==> src/rtl/load_counter_scheduler_pkg.sv <==
// Shared types and helpers for the round-robin load-counter scheduler.
// No logic of its own; state encoding plus the ID-width helper.
// No backpressure here; consumers import and use the definitions.
package load_sched_pkg;

  // Session phases: accept in IDLE, strobe the counter in LOAD,
  // watch Count in RUN, signal completion in DONE.
  typedef enum logic [1:0] {
    IDLE = 2'd0,
    LOAD = 2'd1,
    RUN  = 2'd2,
    DONE = 2'd3
  } state_t;

  // Width of a requester index; never below one bit.
  function automatic int id_width(input int n);
    return (n > 1) ? $clog2(n) : 1;
  endfunction

endpackage

==> src/rtl/load_counter_scheduler_if.sv <==
// Bundles the requester handshake and the counter port of the scheduler.
// Wires only, so it adds no latency.
// Backpressure is carried by Req_Ready, which is driven by the scheduler.
interface load_counter_scheduler_if
  import load_sched_pkg::*;
#(
  parameter int WIDTH   = 4,
  parameter int NUM_REQ = 4
);
  localparam int ID_W = id_width(NUM_REQ);

  logic [NUM_REQ-1:0]       Req_Valid;
  logic [NUM_REQ-1:0]       Req_Ready;
  logic [NUM_REQ*WIDTH-1:0] Req_Start;
  logic [NUM_REQ*WIDTH-1:0] Req_Stop;
  logic [NUM_REQ-1:0]       Done_Valid;
  logic                     Busy;
  logic [ID_W-1:0]          Grant_Id;
  logic                     Load_Value_Valid;
  logic [WIDTH-1:0]         Load_Value;
  logic [WIDTH-1:0]         Count;

  // Environment side: requesters plus the shared counter.
  modport master (
    output Req_Valid, Req_Start, Req_Stop, Count,
    input  Req_Ready, Done_Valid, Busy, Grant_Id, Load_Value_Valid, Load_Value
  );

  // Scheduler side.
  modport slave (
    input  Req_Valid, Req_Start, Req_Stop, Count,
    output Req_Ready, Done_Valid, Busy, Grant_Id, Load_Value_Valid, Load_Value
  );

endinterface

==> src/rtl/load_counter_scheduler_rr_arbiter.sv <==
// One-hot round-robin pick; the search starts just above the last winner.
// Purely combinational, zero latency.
// No backpressure; the grant is all-zero when nothing is requested.
module rr_arbiter
  import load_sched_pkg::*;
#(
  parameter  int NUM_REQ = 4,
  localparam int ID_W    = id_width(NUM_REQ)
) (
  input  logic [NUM_REQ-1:0] i_req,
  input  logic [ID_W-1:0]    i_last_grant,
  output logic [NUM_REQ-1:0] o_grant
);

  logic [NUM_REQ-1:0] w_mask;
  logic [NUM_REQ-1:0] w_masked;
  logic [NUM_REQ-1:0] w_pool;

  // Requesters strictly above the last winner get the first look.
  always_comb begin
    w_mask = '0;
    for (int i = 0; i < NUM_REQ; i++) begin
      w_mask[i] = (i > int'(i_last_grant));
    end
  end

  assign w_masked = i_req & w_mask;
  // Nothing above the pointer: wrap around to the full request set.
  assign w_pool   = (|w_masked) ? w_masked : i_req;
  // Isolate the lowest set bit of the chosen pool.
  assign o_grant  = w_pool & (~w_pool + NUM_REQ'(1));

endmodule

==> src/rtl/load_counter_scheduler.sv <==
// Shares one loadable up-counter among round-robin requesters, one session at a time.
// Session = accept, one load cycle, (stop-start mod 2^WIDTH)+1 run cycles, one done cycle.
// Only one request is accepted, and only in IDLE; the others stay pending on Req_Valid.
module load_counter_scheduler
  import load_sched_pkg::*;
#(
  parameter  int WIDTH   = 4,
  parameter  int NUM_REQ = 4,
  localparam int ID_W    = id_width(NUM_REQ)
) (
  input logic Clk,
  input logic Rst_l,
  load_counter_scheduler_if.slave bus
);

  state_t             r_state;
  state_t             w_state_nxt;
  logic [ID_W-1:0]    r_last_grant;
  logic [ID_W-1:0]    r_id_q;
  logic [ID_W-1:0]    w_pick_id;
  logic [WIDTH-1:0]   r_stop_q;
  logic [WIDTH-1:0]   r_load_value;
  logic [WIDTH-1:0]   w_pick_start;
  logic [WIDTH-1:0]   w_pick_stop;
  logic [NUM_REQ-1:0] w_arb_grant;
  logic [NUM_REQ-1:0] w_ready;
  logic [NUM_REQ-1:0] w_done_onehot;
  logic [NUM_REQ-1:0] r_done_valid;
  logic               w_accept;
  logic               w_hit;
  logic               r_busy;
  logic               r_load_valid;

  rr_arbiter #(.NUM_REQ(NUM_REQ)) u_arb (
    .i_req        (bus.Req_Valid),
    .i_last_grant (r_last_grant),
    .o_grant      (w_arb_grant)
  );

  assign w_ready       = (r_state == IDLE) ? w_arb_grant : '0;
  assign w_accept      = |(bus.Req_Valid & w_ready);
  // Exact-width equality, so a stop below start is reached after the wrap.
  assign w_hit         = (bus.Count == r_stop_q);
  assign w_done_onehot = NUM_REQ'(1) << r_id_q;

  // Encode the winner and pull its start/stop slices off the packed buses.
  always_comb begin
    w_pick_id    = '0;
    w_pick_start = '0;
    w_pick_stop  = '0;
    for (int i = 0; i < NUM_REQ; i++) begin
      if (w_arb_grant[i]) begin
        w_pick_id    = ID_W'(i);
        w_pick_start = bus.Req_Start[i*WIDTH +: WIDTH];
        w_pick_stop  = bus.Req_Stop[i*WIDTH +: WIDTH];
      end
    end
  end

  // Session sequencing.
  always_comb begin
    w_state_nxt = r_state;
    case (r_state)
      IDLE:    if (w_accept) w_state_nxt = LOAD;
      LOAD:    w_state_nxt = RUN;
      RUN:     if (w_hit) w_state_nxt = DONE;
      DONE:    w_state_nxt = IDLE;
      default: w_state_nxt = IDLE;
    endcase
  end

  // State, captured session parameters and the round-robin pointer.
  always_ff @(posedge Clk or negedge Rst_l) begin
    if (!Rst_l) begin
      r_state      <= IDLE;
      r_last_grant <= ID_W'(NUM_REQ - 1);
      r_id_q       <= '0;
      r_stop_q     <= '0;
    end else begin
      r_state <= w_state_nxt;
      if ((r_state == IDLE) && w_accept) begin
        r_id_q   <= w_pick_id;
        r_stop_q <= w_pick_stop;
      end
      // The pointer only moves on completion, so an aborted session leaves it alone.
      if (r_state == DONE) begin
        r_last_grant <= r_id_q;
      end
    end
  end

  // Outputs are registered from the next state so they line up with the state they describe.
  // The start value is captured straight into the load register; it is only needed in LOAD.
  always_ff @(posedge Clk or negedge Rst_l) begin
    if (!Rst_l) begin
      r_busy       <= 1'b0;
      r_load_valid <= 1'b0;
      r_load_value <= '0;
      r_done_valid <= '0;
    end else begin
      r_busy       <= (w_state_nxt != IDLE);
      r_load_valid <= (w_state_nxt == LOAD);
      r_load_value <= (w_state_nxt == LOAD) ? w_pick_start : '0;
      r_done_valid <= (w_state_nxt == DONE) ? w_done_onehot : '0;
    end
  end

  assign bus.Req_Ready        = w_ready;
  assign bus.Done_Valid       = r_done_valid;
  assign bus.Busy             = r_busy;
  assign bus.Grant_Id         = r_id_q;
  assign bus.Load_Value_Valid = r_load_valid;
  assign bus.Load_Value       = r_load_value;

endmodule

==> src/flat_wrapper.sv <==
// flat-port wrapper written by rule: the top's interface ports become plain ports
module load_counter_scheduler_flat import load_sched_pkg::*;
#(
  parameter  int WIDTH   = 4,
  parameter  int NUM_REQ = 4,
  localparam int ID_W    = id_width(NUM_REQ)
)
  (Clk, Rst_l, bus_Req_Valid, bus_Req_Start, bus_Req_Stop, bus_Count, bus_Req_Ready, bus_Done_Valid, bus_Busy, bus_Grant_Id, bus_Load_Value_Valid, bus_Load_Value);
  load_counter_scheduler_if #(.WIDTH(WIDTH), .NUM_REQ(NUM_REQ)) bus_i ();
  input logic Clk;
  input logic Rst_l;
  input wire logic [$bits(bus_i.Req_Valid)-1:0] bus_Req_Valid;
  input wire logic [$bits(bus_i.Req_Start)-1:0] bus_Req_Start;
  input wire logic [$bits(bus_i.Req_Stop)-1:0] bus_Req_Stop;
  input wire logic [$bits(bus_i.Count)-1:0] bus_Count;
  output wire logic [$bits(bus_i.Req_Ready)-1:0] bus_Req_Ready;
  output wire logic [$bits(bus_i.Done_Valid)-1:0] bus_Done_Valid;
  output wire logic [$bits(bus_i.Busy)-1:0] bus_Busy;
  output wire logic [$bits(bus_i.Grant_Id)-1:0] bus_Grant_Id;
  output wire logic [$bits(bus_i.Load_Value_Valid)-1:0] bus_Load_Value_Valid;
  output wire logic [$bits(bus_i.Load_Value)-1:0] bus_Load_Value;
  assign bus_i.Req_Valid = bus_Req_Valid;
  assign bus_i.Req_Start = bus_Req_Start;
  assign bus_i.Req_Stop = bus_Req_Stop;
  assign bus_i.Count = bus_Count;
  assign bus_Req_Ready = bus_i.Req_Ready;
  assign bus_Done_Valid = bus_i.Done_Valid;
  assign bus_Busy = bus_i.Busy;
  assign bus_Grant_Id = bus_i.Grant_Id;
  assign bus_Load_Value_Valid = bus_i.Load_Value_Valid;
  assign bus_Load_Value = bus_i.Load_Value;
  load_counter_scheduler #(.WIDTH(WIDTH), .NUM_REQ(NUM_REQ)) u_core (.Clk(Clk), .Rst_l(Rst_l), .bus(bus_i));
endmodule
==> config.mk <==
export PLATFORM = ihp-sg13g2
export DESIGN_NAME = load_counter_scheduler_flat
export DESIGN_NICKNAME = d
export VERILOG_FILES = /design/src/rtl/load_counter_scheduler_pkg.sv /design/src/rtl/load_counter_scheduler_if.sv /design/src/rtl/load_counter_scheduler_rr_arbiter.sv /design/src/rtl/load_counter_scheduler.sv /design/src/flat_wrapper.sv
export SDC_FILE = /design/constraint.sdc
export NUM_CORES = 1
export LEC_CHECK = 0
export BUFFER_PORTS_ARGS = -buffer_cell sg13g2_buf_2
export CORE_MARGIN = 20
export CORE_UTILIZATION = 48
export CTS_BUF_LIST = sg13g2_buf_4
export DETAILED_ROUTE_END_ITERATION = 16
export MAX_ROUTING_LAYER = Metal4
export PLACE_DENSITY = 0.88
export SYNTH_ARGS = -nofsm -noshare
export SYNTH_HDL_FRONTEND = slang
export SYNTH_SLANG_ARGS = --single-unit
==> constraint.sdc <==
create_clock -name Clk -period 1.08 [get_ports Clk]
set_clock_uncertainty 0.1 [all_clocks]
set_input_delay 0.216 -clock Clk [delete_from_list [all_inputs] [get_ports Clk]]
set_output_delay 0.216 -clock Clk [all_outputs]
set_load 0.03 [all_outputs]
==> results of run 1 <==
-- state kept, by name (all words and copies together), names as in the netlist --
name and flops:
u_core.bus.Grant_Id 2, u_core.r_state 2, u_core.bus.Busy 1, u_core.bus.Load_Value 4, u_core.r_stop_q 4, u_core.bus.Done_Valid 4, u_core.bus.Load_Value_Valid 1, u_core.r_last_grant 2
-- routing by layer --
metal	global-route usage (%)	up-vias
Metal4	0.0916	0
Metal2	19.3	539
Metal3	9.46	29
Metal1	-	608
Metal5	-	-
-- logic make-up (layout without fill, tap and decap cells) --
logic type             after synthesis  count (layout)  synth area share (%)
AND/OR/NAND/NOR                     32              32                  14.7
flip-flops                          20              20                  50.7
AO/OA/AOI/OAI                       40              40                  22.1
XOR/XNOR                             5               5                  3.76
multiplexers                         1               1                  1.03
buffers and inverters               16             110                  7.61
-- power groups by stage --
| stage | Combinational (mW) | Sequential [mW] | Clock [mW] |
|---|---|---|---|
| after floorplan | 0.707 | 1.62 | 0 |
| after global placement | 1.13 | 1.54 | 0 |
| after detailed placement | 1.17 | 1.55 | 0 |
| after CTS | 1.27 | 1.54 | 0.350 |
| after global routing | 1.47 | 1.56 | 0.379 |
| final | 1.35 | 1.54 | 0.339 |
-- how the worst min path moves through the flow --
stage | from | endpoint | slack, ns
after floorplan | u_core.r_state[1]$_DFF_PN0_ | u_core.r_state[1]$_DFF_PN0_ | 0.18
after global placement | u_core.r_state[1]$_DFF_PN0_ | u_core.r_state[1]$_DFF_PN0_ | 0.20
after detailed placement | u_core.r_state[1]$_DFF_PN0_ | u_core.r_state[1]$_DFF_PN0_ | 0.21
final | bus_Req_Start[3] | u_core.bus.Load_Value[3]$_DFF_PN0_ | 0.14
after global routing | bus_Req_Stop[14] | u_core.r_stop_q[2]$_DFFE_PN0P_ | 0.14
after CTS | bus_Req_Start[0] | u_core.bus.Load_Value[0]$_DFF_PN0_ | 0.13
-- timing repair --
| item | 4_1_cts | 5_1_grt |
|---|---|---|
| gates cloned | 0 | 0 |
| setup endpoints to repair | 12 | 17 |
| setup buffers | 6 | 7 |
| gates resized for setup | 9 | 6 |
| pin swaps | 6 | 6 |
-- critical path, delay by kind of cell, from the launching register on --
kind / cells / cell delay [ns]
compound gates: 2 / 0.23
flops: 1 / 0.22
buf+inv: 2 / 0.17
simple gates: 1 / 0.16
-- layout make-up --
class / instances / area, sq um
clock inverter: 3 / 16.3
timing repair buffer: 91 / 891
fill: 183 / 947
sequential: 20 / 983
inverter: 11 / 59.9
clock buffer: 5 / 72.6
multi-input combinational: 78 / 833
-- stage by stage --
step / util (%) / power, mW / cell area, sq um / hold slack, ns
after CTS: 73.6 / 3.16 / 2800 / 0.132
after global placement: 68.5 / 2.67 / 2610 / 0.201
after global routing: 75.1 / 3.42 / 2860 / 0.142
after detailed placement: 68.5 / 2.72 / 2610 / 0.206
final: 75.1 / 3.23 / 2860 / 0.144
after floorplan: - / 2.33 / 1950 / 0.179
-- cells in the final DEF, fill, tap and decap left out, drive strengths merged, types with 3 or more instances in the layout --
cell / netlist / final
o21ai: 11 / 11
a221oi: 4 / 4
nand2b: 3 / 3
nor2: 7 / 7
nand2: 7 / 7
buf: 5 / 96
nor3: 6 / 6
a22oi: 16 / 16
nor2b: 7 / 7
dfrbpq: 20 / 20
inv: 11 / 14
a21oi: 8 / 8
xor2: 4 / 4
==> flow_metrics.tcl, run 1 <==
set metrics [dict create \
    finalMaxSlewViolations 0 \
    power.leakage_nw 80.1 \
    ys_seq_area_share_pct 50.7 \
    setup.worst_path.start "u_core.r_last_grant[0]$_DFFE_PN1P_" \
    yosys.area.top_type_share_pct 50.7 \
    clkTransAtPathRegs_ns 0.04 \
    fmax_mhz 785 \
    period_minus_slack_ns 1.27 \
    cp_max_fo 6 \
    rows 16 \
    die_h_um 103 \
    r2r-end "u_core.r_stop_q[0]$_DFFE_PN0P_" \
    crit_required_ns 0.76 \
    seqPwrFrac_pct 47.6 \
    worstSetupPathType "flip-flop to output pin" \
    hold_buffers 0 \
    finalNonFillerCells 208 \
    crit_path_start_kind "flip-flop" \
    grt_pass1_wl_um 7950 \
    powerDensity_nw_per_um2 1130 \
    insertion_delay_ns 0.19 \
    clock-sinks 20 \
    wl_metal4_um 119 \
    drtIter0Drc 44 \
    regToRegStartpoint "u_core.r_last_grant[0]$_DFFE_PN1P_" \
    synthToLayoutAreaGrowth_pct 47.8 \
    die_x_um 103 \
    setup_viol 13 \
    post-place-cells 190 \
    num_io_pins 58 \
    wl_metal2_um 3080 \
    avgSynthCellArea_sq_um 17.0 \
    p_clk_share_pct 10.5 \
    port_buffers 57 \
    cpPeakStageDelay_ns 0.22 \
    sw_frac_of_total_pct 30.9 \
    status "complete, but fails checks" \
    fin_crit_sh_pct 118 \
    p_sw_uw 998 \
    synthTopCellsByCount "dfrbpq_1, a22oi_1, inv_1, o21ai_1, nand2_1" \
    drc_errors 0 \
    final_nets 249 \
    numCtsBuffers 5 \
    gp_congestion 0.743 \
    gr-total-overflow 0 \
    antennaDiodeCount 0 \
    place_ws_ns -0.157 \
    drive_above_1_share_pct 42.8 \
    clockBufferDepth 2 \
    rrSetupSlack_ns -0.11 \
    maxCapViolations 0 \
    syn_area_sq_um 1930 \
    viasPerCell 5.65 \
    cts_tree "done" \
    clockRootBuffer "buf_4" \
    cp-end-kind "output pin" \
    syn_nets 156 \
    crit_arrival_ns 0.96 \
    die_area_sq_um 10700 \
    dr.pass1.iters 4 \
    htree_levels 2 \
    synth_top_area_cell "dfrbpq_1" \
    synth_flop_cell "dfrbpq_1" \
    rsz0062_at_grt "true" \
    power_frac_comb_pct 41.9 \
    hold_class "input pin to flip-flop" \
    totalWireLength_um 5230 \
    p_int_mw 2.24 \
    dp.final_hpwl_um 4130 \
    first_global_vias 1189 \
    hold_depth 3 \
    netlist_instances 114 \
    cp_slowest_cell "dfrbpq_2" \
    start_util_pct 50.8 \
    cp-endpoint "bus_Req_Ready[3]" \
    highest_layer "Metal4" \
    ys_warn_count 1 \
    post_drt_wl_per_cell_um 25.1 \
    fanout_violations 0 \
    final.setup.tns_ns -1.37 \
    tap_cells 0 \
    antenna_found_initial 0 \
    yosys.cell_types.count 24 \
    tightest_slew_ns 0.175 \
    yosysMostFrequentCell "dfrbpq_1" \
    grt_max_degree 9 \
    peakVddDrop_mv 7.37 \
    r2r_cells 8 \
    layout_setup_ws_ns -0.195 \
    antenna_left 0 \
    grt_usage_pct 9.61 \
    wl_metal3_um 2020 \
    path_cells "inv_1, a21oi_1, o21ai_1, nor2b_2, buf_8" \
    synth_seq_cells 20 \
    vias 1176 \
    violations "setup timing" \
    core-area_sq_um 3800 \
    relSlewSlack_pct 93.0 \
    hold_viol 0 \
    yosys-top-cells-area "dfrbpq_1, a22oi_1, o21ai_1, inv_1, a221oi_1" \
]
(Power assumes the default switching activity.)
==> run 2: changes to the inputs <==
--- a/config.mk
+++ b/config.mk
@@ -12,6 +12,7 @@
 export DETAILED_ROUTE_END_ITERATION = 16
 export MAX_ROUTING_LAYER = Metal4
 export PLACE_DENSITY = 0.88
+export SKIP_CTS_REPAIR_TIMING = 1
 export SYNTH_ARGS = -nofsm -noshare
 export SYNTH_HDL_FRONTEND = slang
 export SYNTH_SLANG_ARGS = --single-unit
==> flow_metrics.tcl, run 2 (synthesized netlist as in run 1, its figures left out) <==
set metrics [dict create \
    fanout_violations 0 \
    peakVddDrop_mv 7.37 \
    final_common_cell "buf_2" \
    finalNonFillerCells 206 \
    gp_congestion 0.743 \
    crit_arrival_ns 1.00 \
    power.leakage_nw 82.2 \
    port_buffers 57 \
    fin_util_pct 74.4 \
    violations "setup timing" \
    numCtsBuffers 5 \
    fmax_mhz 761 \
    hold_class "input pin to flip-flop" \
    hold_viol 0 \
    drc_errors 0 \
    htree_levels 2 \
    clockRootBuffer "buf_4" \
    powerDensity_nw_per_um2 1130 \
    start_util_pct 50.8 \
    antenna_left 0 \
    maxCapViolations 0 \
    dp.final_hpwl_um 4130 \
    dr.pass1.iters 4 \
    die_area_sq_um 10700 \
    final_nets 247 \
    antennaDiodeCount 0 \
    rsz0062_at_grt "true" \
    viasPerCell 5.71 \
    relSlewSlack_pct 92.8 \
    period_minus_slack_ns 1.31 \
    insertion_delay_ns 0.18 \
    layout_setup_ws_ns -0.235 \
    grt_max_degree 9 \
    totalWireLength_um 5210 \
    cp_max_fo 7 \
    cp-end-kind "output pin" \
    post_drt_wl_per_cell_um 25.3 \
    cts_tree "done" \
    grt_pass1_wl_um 7560 \
    layout_common_cells "buf_2, buf_1, dfrbpq_1" \
    setup_viol 13 \
    finalMaxSlewViolations 0 \
    place_area_sq_um 2610 \
    num_io_pins 58 \
    rows 16 \
    gr-total-overflow 0 \
    clkTransAtPathRegs_ns 0.04 \
    hold_ws_ns 0.146 \
    final.setup.tns_ns -1.32 \
    clock-sinks 20 \
    core-area_sq_um 3800 \
    crit_path_start_kind "flip-flop" \
    die_h_um 103 \
    tightest_slew_ns 0.179 \
    fin_area_sq_um 2830 \
    synthToLayoutAreaGrowth_pct 46.4 \
    die_x_um 103 \
    grt_usage_pct 9.13 \
    antenna_found_initial 0 \
    worstSetupPathType "flip-flop to output pin" \
    drtIter0Drc 54 \
    fin_crit_sh_pct 122 \
    status "complete, but fails checks" \
    vias 1177 \
    post-place-cells 190 \
    first_global_vias 1159 \
    crit_required_ns 0.76 \
    clockBufferDepth 2 \
    tap_cells 0 \
    drive_above_1_share_pct 42.7 \
]
-- run 2: layout make-up --
| class | instances | area (sq um) |
|---|---|---|
| Sequential cell | 20 | 983 |
| Fill cell | 181 | 974 |
| Timing Repair Buffer | 89 | 867 |
| Multi-Input combinational cell | 78 | 829 |
| Clock buffer | 5 | 72.6 |
| Inverter | 11 | 59.9 |
| Clock inverter | 3 | 16.3 |
-- run 2: critical path: stages, from the launching register on --
cell and delay (ns):
dfrbpq_2 0.22, buf_4 0.09, o21ai_1 0.05, nand2b_1 0.09
o21ai_1 0.09, nor2b_2 0.18, buf_8 0.10
-- run 2: report_power, final --
part | internal [mW] | total, mW | switching [mW]
Combinational | 0.628 | 1.32 | 0.690
Sequential | 1.40 | 1.54 | 0.141
Clock | 0.178 | 0.338 | 0.159
-- run 2: worst paths after layout --
path | end | cells past startpoint | start | slack [ns]
setup / recovery | bus_Req_Ready[3] | 6 | u_core.r_last_grant[1]$_DFFE_PN1P_ | -0.23
hold / removal | u_core.bus.Load_Value[0]$_DFF_PN0_ | 3 | bus_Req_Start[12] | 0.15
setup reg to reg | u_core.r_stop_q[0]$_DFFE_PN0P_ | 7 | u_core.r_last_grant[1]$_DFFE_PN1P_ | -0.12
hold reg to reg | u_core.r_state[1]$_DFF_PN0_ | 1 | u_core.r_state[1]$_DFF_PN0_ | 0.22
max in group asynchronous | u_core.bus.Grant_Id[1]$_DFFE_PN0P_ | 2 | Rst_l | 0.52
min in group asynchronous | u_core.bus.Busy$_DFF_PN0_ | 1 | Rst_l | 0.17
-- run 2: per-layer routing --
layer | global-route usage [%] | wire [um]
Metal2 | 18.1 | 3020
Metal3 | 9.26 | 2050
Metal4 | 0 | 139
Metal5 | - | 0
-- run 2: through the flow --
step                      setup slack (ns)  power (mW)
after floorplan                    -0.0119        2.33
after global placement             -0.0901        2.67
after detailed placement            -0.157        2.72
after CTS                           -0.254        3.07
after global routing                -0.299        3.36
final                               -0.235        3.19
==> run 3: changes to the inputs <==
--- a/config.mk
+++ b/config.mk
@@ -11,7 +11,7 @@
 export CTS_BUF_LIST = sg13g2_buf_4
 export DETAILED_ROUTE_END_ITERATION = 16
 export MAX_ROUTING_LAYER = Metal4
-export PLACE_DENSITY = 0.88
+export PLACE_DENSITY = 0.82
 export SKIP_CTS_REPAIR_TIMING = 1
 export SYNTH_ARGS = -nofsm -noshare
 export SYNTH_HDL_FRONTEND = slang
==> flow_metrics.tcl, run 3 (synthesized netlist as in run 1, its figures left out) <==
set metrics [dict create \
    period_minus_slack_ns 1.29 \
    cp-end-kind "output pin" \
    vias 1109 \
    violations "setup timing" \
    worstSetupPathType "flip-flop to output pin" \
    power_frac_comb_pct 41.1 \
    cts_tree "done" \
    numCtsBuffers 5 \
    final_common_cell "buf_2" \
    synthToLayoutAreaGrowth_pct 46.1 \
    p_sw_uw 983 \
    antenna_found_initial 0 \
    layout_setup_ws_ns -0.207 \
    clockBufferDepth 2 \
    crit_required_ns 0.76 \
    status "complete, but fails checks" \
    num_io_pins 58 \
    p_clk_share_pct 10.7 \
    p_int_mw 2.22 \
    sw_frac_of_total_pct 30.7 \
    cp_max_fo 8 \
    wl_metal4_um 203 \
    tightest_slew_ns 0.182 \
    crit_arrival_ns 0.97 \
    peakVddDrop_mv 9.31 \
    layout_common_cells "buf_2, buf_1, dfrbpq_1" \
    drtIter0Drc 50 \
    hold_depth 3 \
    fill_cells 201 \
    setup_viol 5 \
    grt_max_degree 9 \
    die_area_sq_um 10700 \
    r2r_cells 6 \
    power.leakage_nw 78.3 \
    drive_above_1_share_pct 43.6 \
    rsz0062_at_grt "true" \
    post-place-cells 193 \
    seqPwrFrac_pct 48.2 \
    clockRootBuffer "buf_4" \
    drc_errors 0 \
    regToRegStartpoint "u_core.r_last_grant[1]$_DFFE_PN1P_" \
    place_ws_ns -0.128 \
    fanout_violations 0 \
    rows 16 \
    use_metal2_pct 18.4 \
    place_area_sq_um 2650 \
    post_drt_wl_per_cell_um 25.3 \
    grt_usage_pct 9.15 \
    die_x_um 103 \
    finalMaxSlewViolations 0 \
    totalWireLength_um 5150 \
    powerDensity_nw_per_um2 1140 \
    fin_area_sq_um 2820 \
    tap_cells 0 \
    grt_use_metal4_pct 0 \
    hold_start "bus_Req_Start[3]" \
    antennaDiodeCount 0 \
    grt_pass1_wl_um 7550 \
    clock-sinks 20 \
    globalRoutemetal3Util_pct 9.05 \
    die_h_um 103 \
    fmax_mhz 777 \
    hold_class "input pin to flip-flop" \
    fin_crit_sh_pct 119 \
    finalNonFillerCells 204 \
    gp_congestion 0.682 \
    first_global_vias 1127 \
    htree_levels 2 \
    start_util_pct 50.8 \
    dp.final_hpwl_um 4290 \
    setup.worst_path.start "u_core.r_last_grant[1]$_DFFE_PN1P_" \
    viasPerCell 5.44 \
    relSlewSlack_pct 92.7 \
    clkTransAtPathRegs_ns 0.04 \
    final_nets 245 \
    wl_metal2_um 3060 \
    gr-total-overflow 0 \
    crit_path_start_kind "flip-flop" \
    core-area_sq_um 3800 \
    antenna_left 0 \
    wl_metal3_um 1890 \
    port_buffers 57 \
    insertion_delay_ns 0.19 \
    maxCapViolations 0 \
    hold_viol 0 \
    dr.pass1.iters 4 \
    busiest_layer "Metal2" \
]
-- run 3: metal layers --
metal | part of all wire [%] | vias to the layer above
Metal5 | 0 | -
Metal4 | 3.9 | 0
Metal2 | 59 | 471
Metal3 | 37 | 39
Metal1 | - | 599
-- run 3: metrics by stage --
stage | util [%] | power [mW] | hold slack (ns) | setup TNS, ns
4_1_cts | 72.0 | 3.13 | 0.125 | -1.02
3_3_place_gp | 69.7 | 2.72 | 0.194 | -0.562
2_1_floorplan | - | 2.33 | 0.179 | -0.0119
5_1_grt | 74.2 | 3.38 | 0.132 | -1.38
6_report | 74.2 | 3.20 | 0.135 | -0.742
3_5_place_dp | 69.7 | 2.79 | 0.206 | -1.23
-- run 3: worst paths after layout --
kind / end / slack (ns)
max in group asynchronous: u_core.r_stop_q[2]$_DFFE_PN0P_ / 0.47
max reg2reg: u_core.r_stop_q[0]$_DFFE_PN0P_ / -0.02
min reg2reg: u_core.r_stop_q[1]$_DFFE_PN0P_ / 0.22
min in group asynchronous: u_core.bus.Load_Value_Valid$_DFF_PN0_ / 0.15
max: bus_Req_Ready[2] / -0.21
min: u_core.bus.Load_Value[3]$_DFF_PN0_ / 0.13
-- run 3: final cells by class --
cell class	instances	area [sq um]	area share (%)
flip-flops and latches	20	983	34.8
repair buffers	87	864	30.6
multi-input cells	78	826	29.2
clock buffers	5	72.6	2.57
inverters	11	61.7	2.19
clock inverters	3	16.3	0.578
-- run 3: power by group through the flow --
| stage | combinational [mW] | clock, mW | sequential (mW) |
|---|---|---|---|
| floorplan | 0.707 | 0 | 1.62 |
| global placement | 1.18 | 0 | 1.54 |
| detailed placement | 1.24 | 0 | 1.55 |
| CTS | 1.24 | 0.351 | 1.54 |
| global route | 1.43 | 0.374 | 1.57 |
| finish | 1.32 | 0.343 | 1.54 |
-- run 3: critical path, stage by stage (launching register included) --
cell	delay, ns
dfrbpq_2	0.23
nor2b_1	0.06
o21ai_1	0.11
nor2b_2	0.15
nor2b_2	0.14
buf_8	0.10
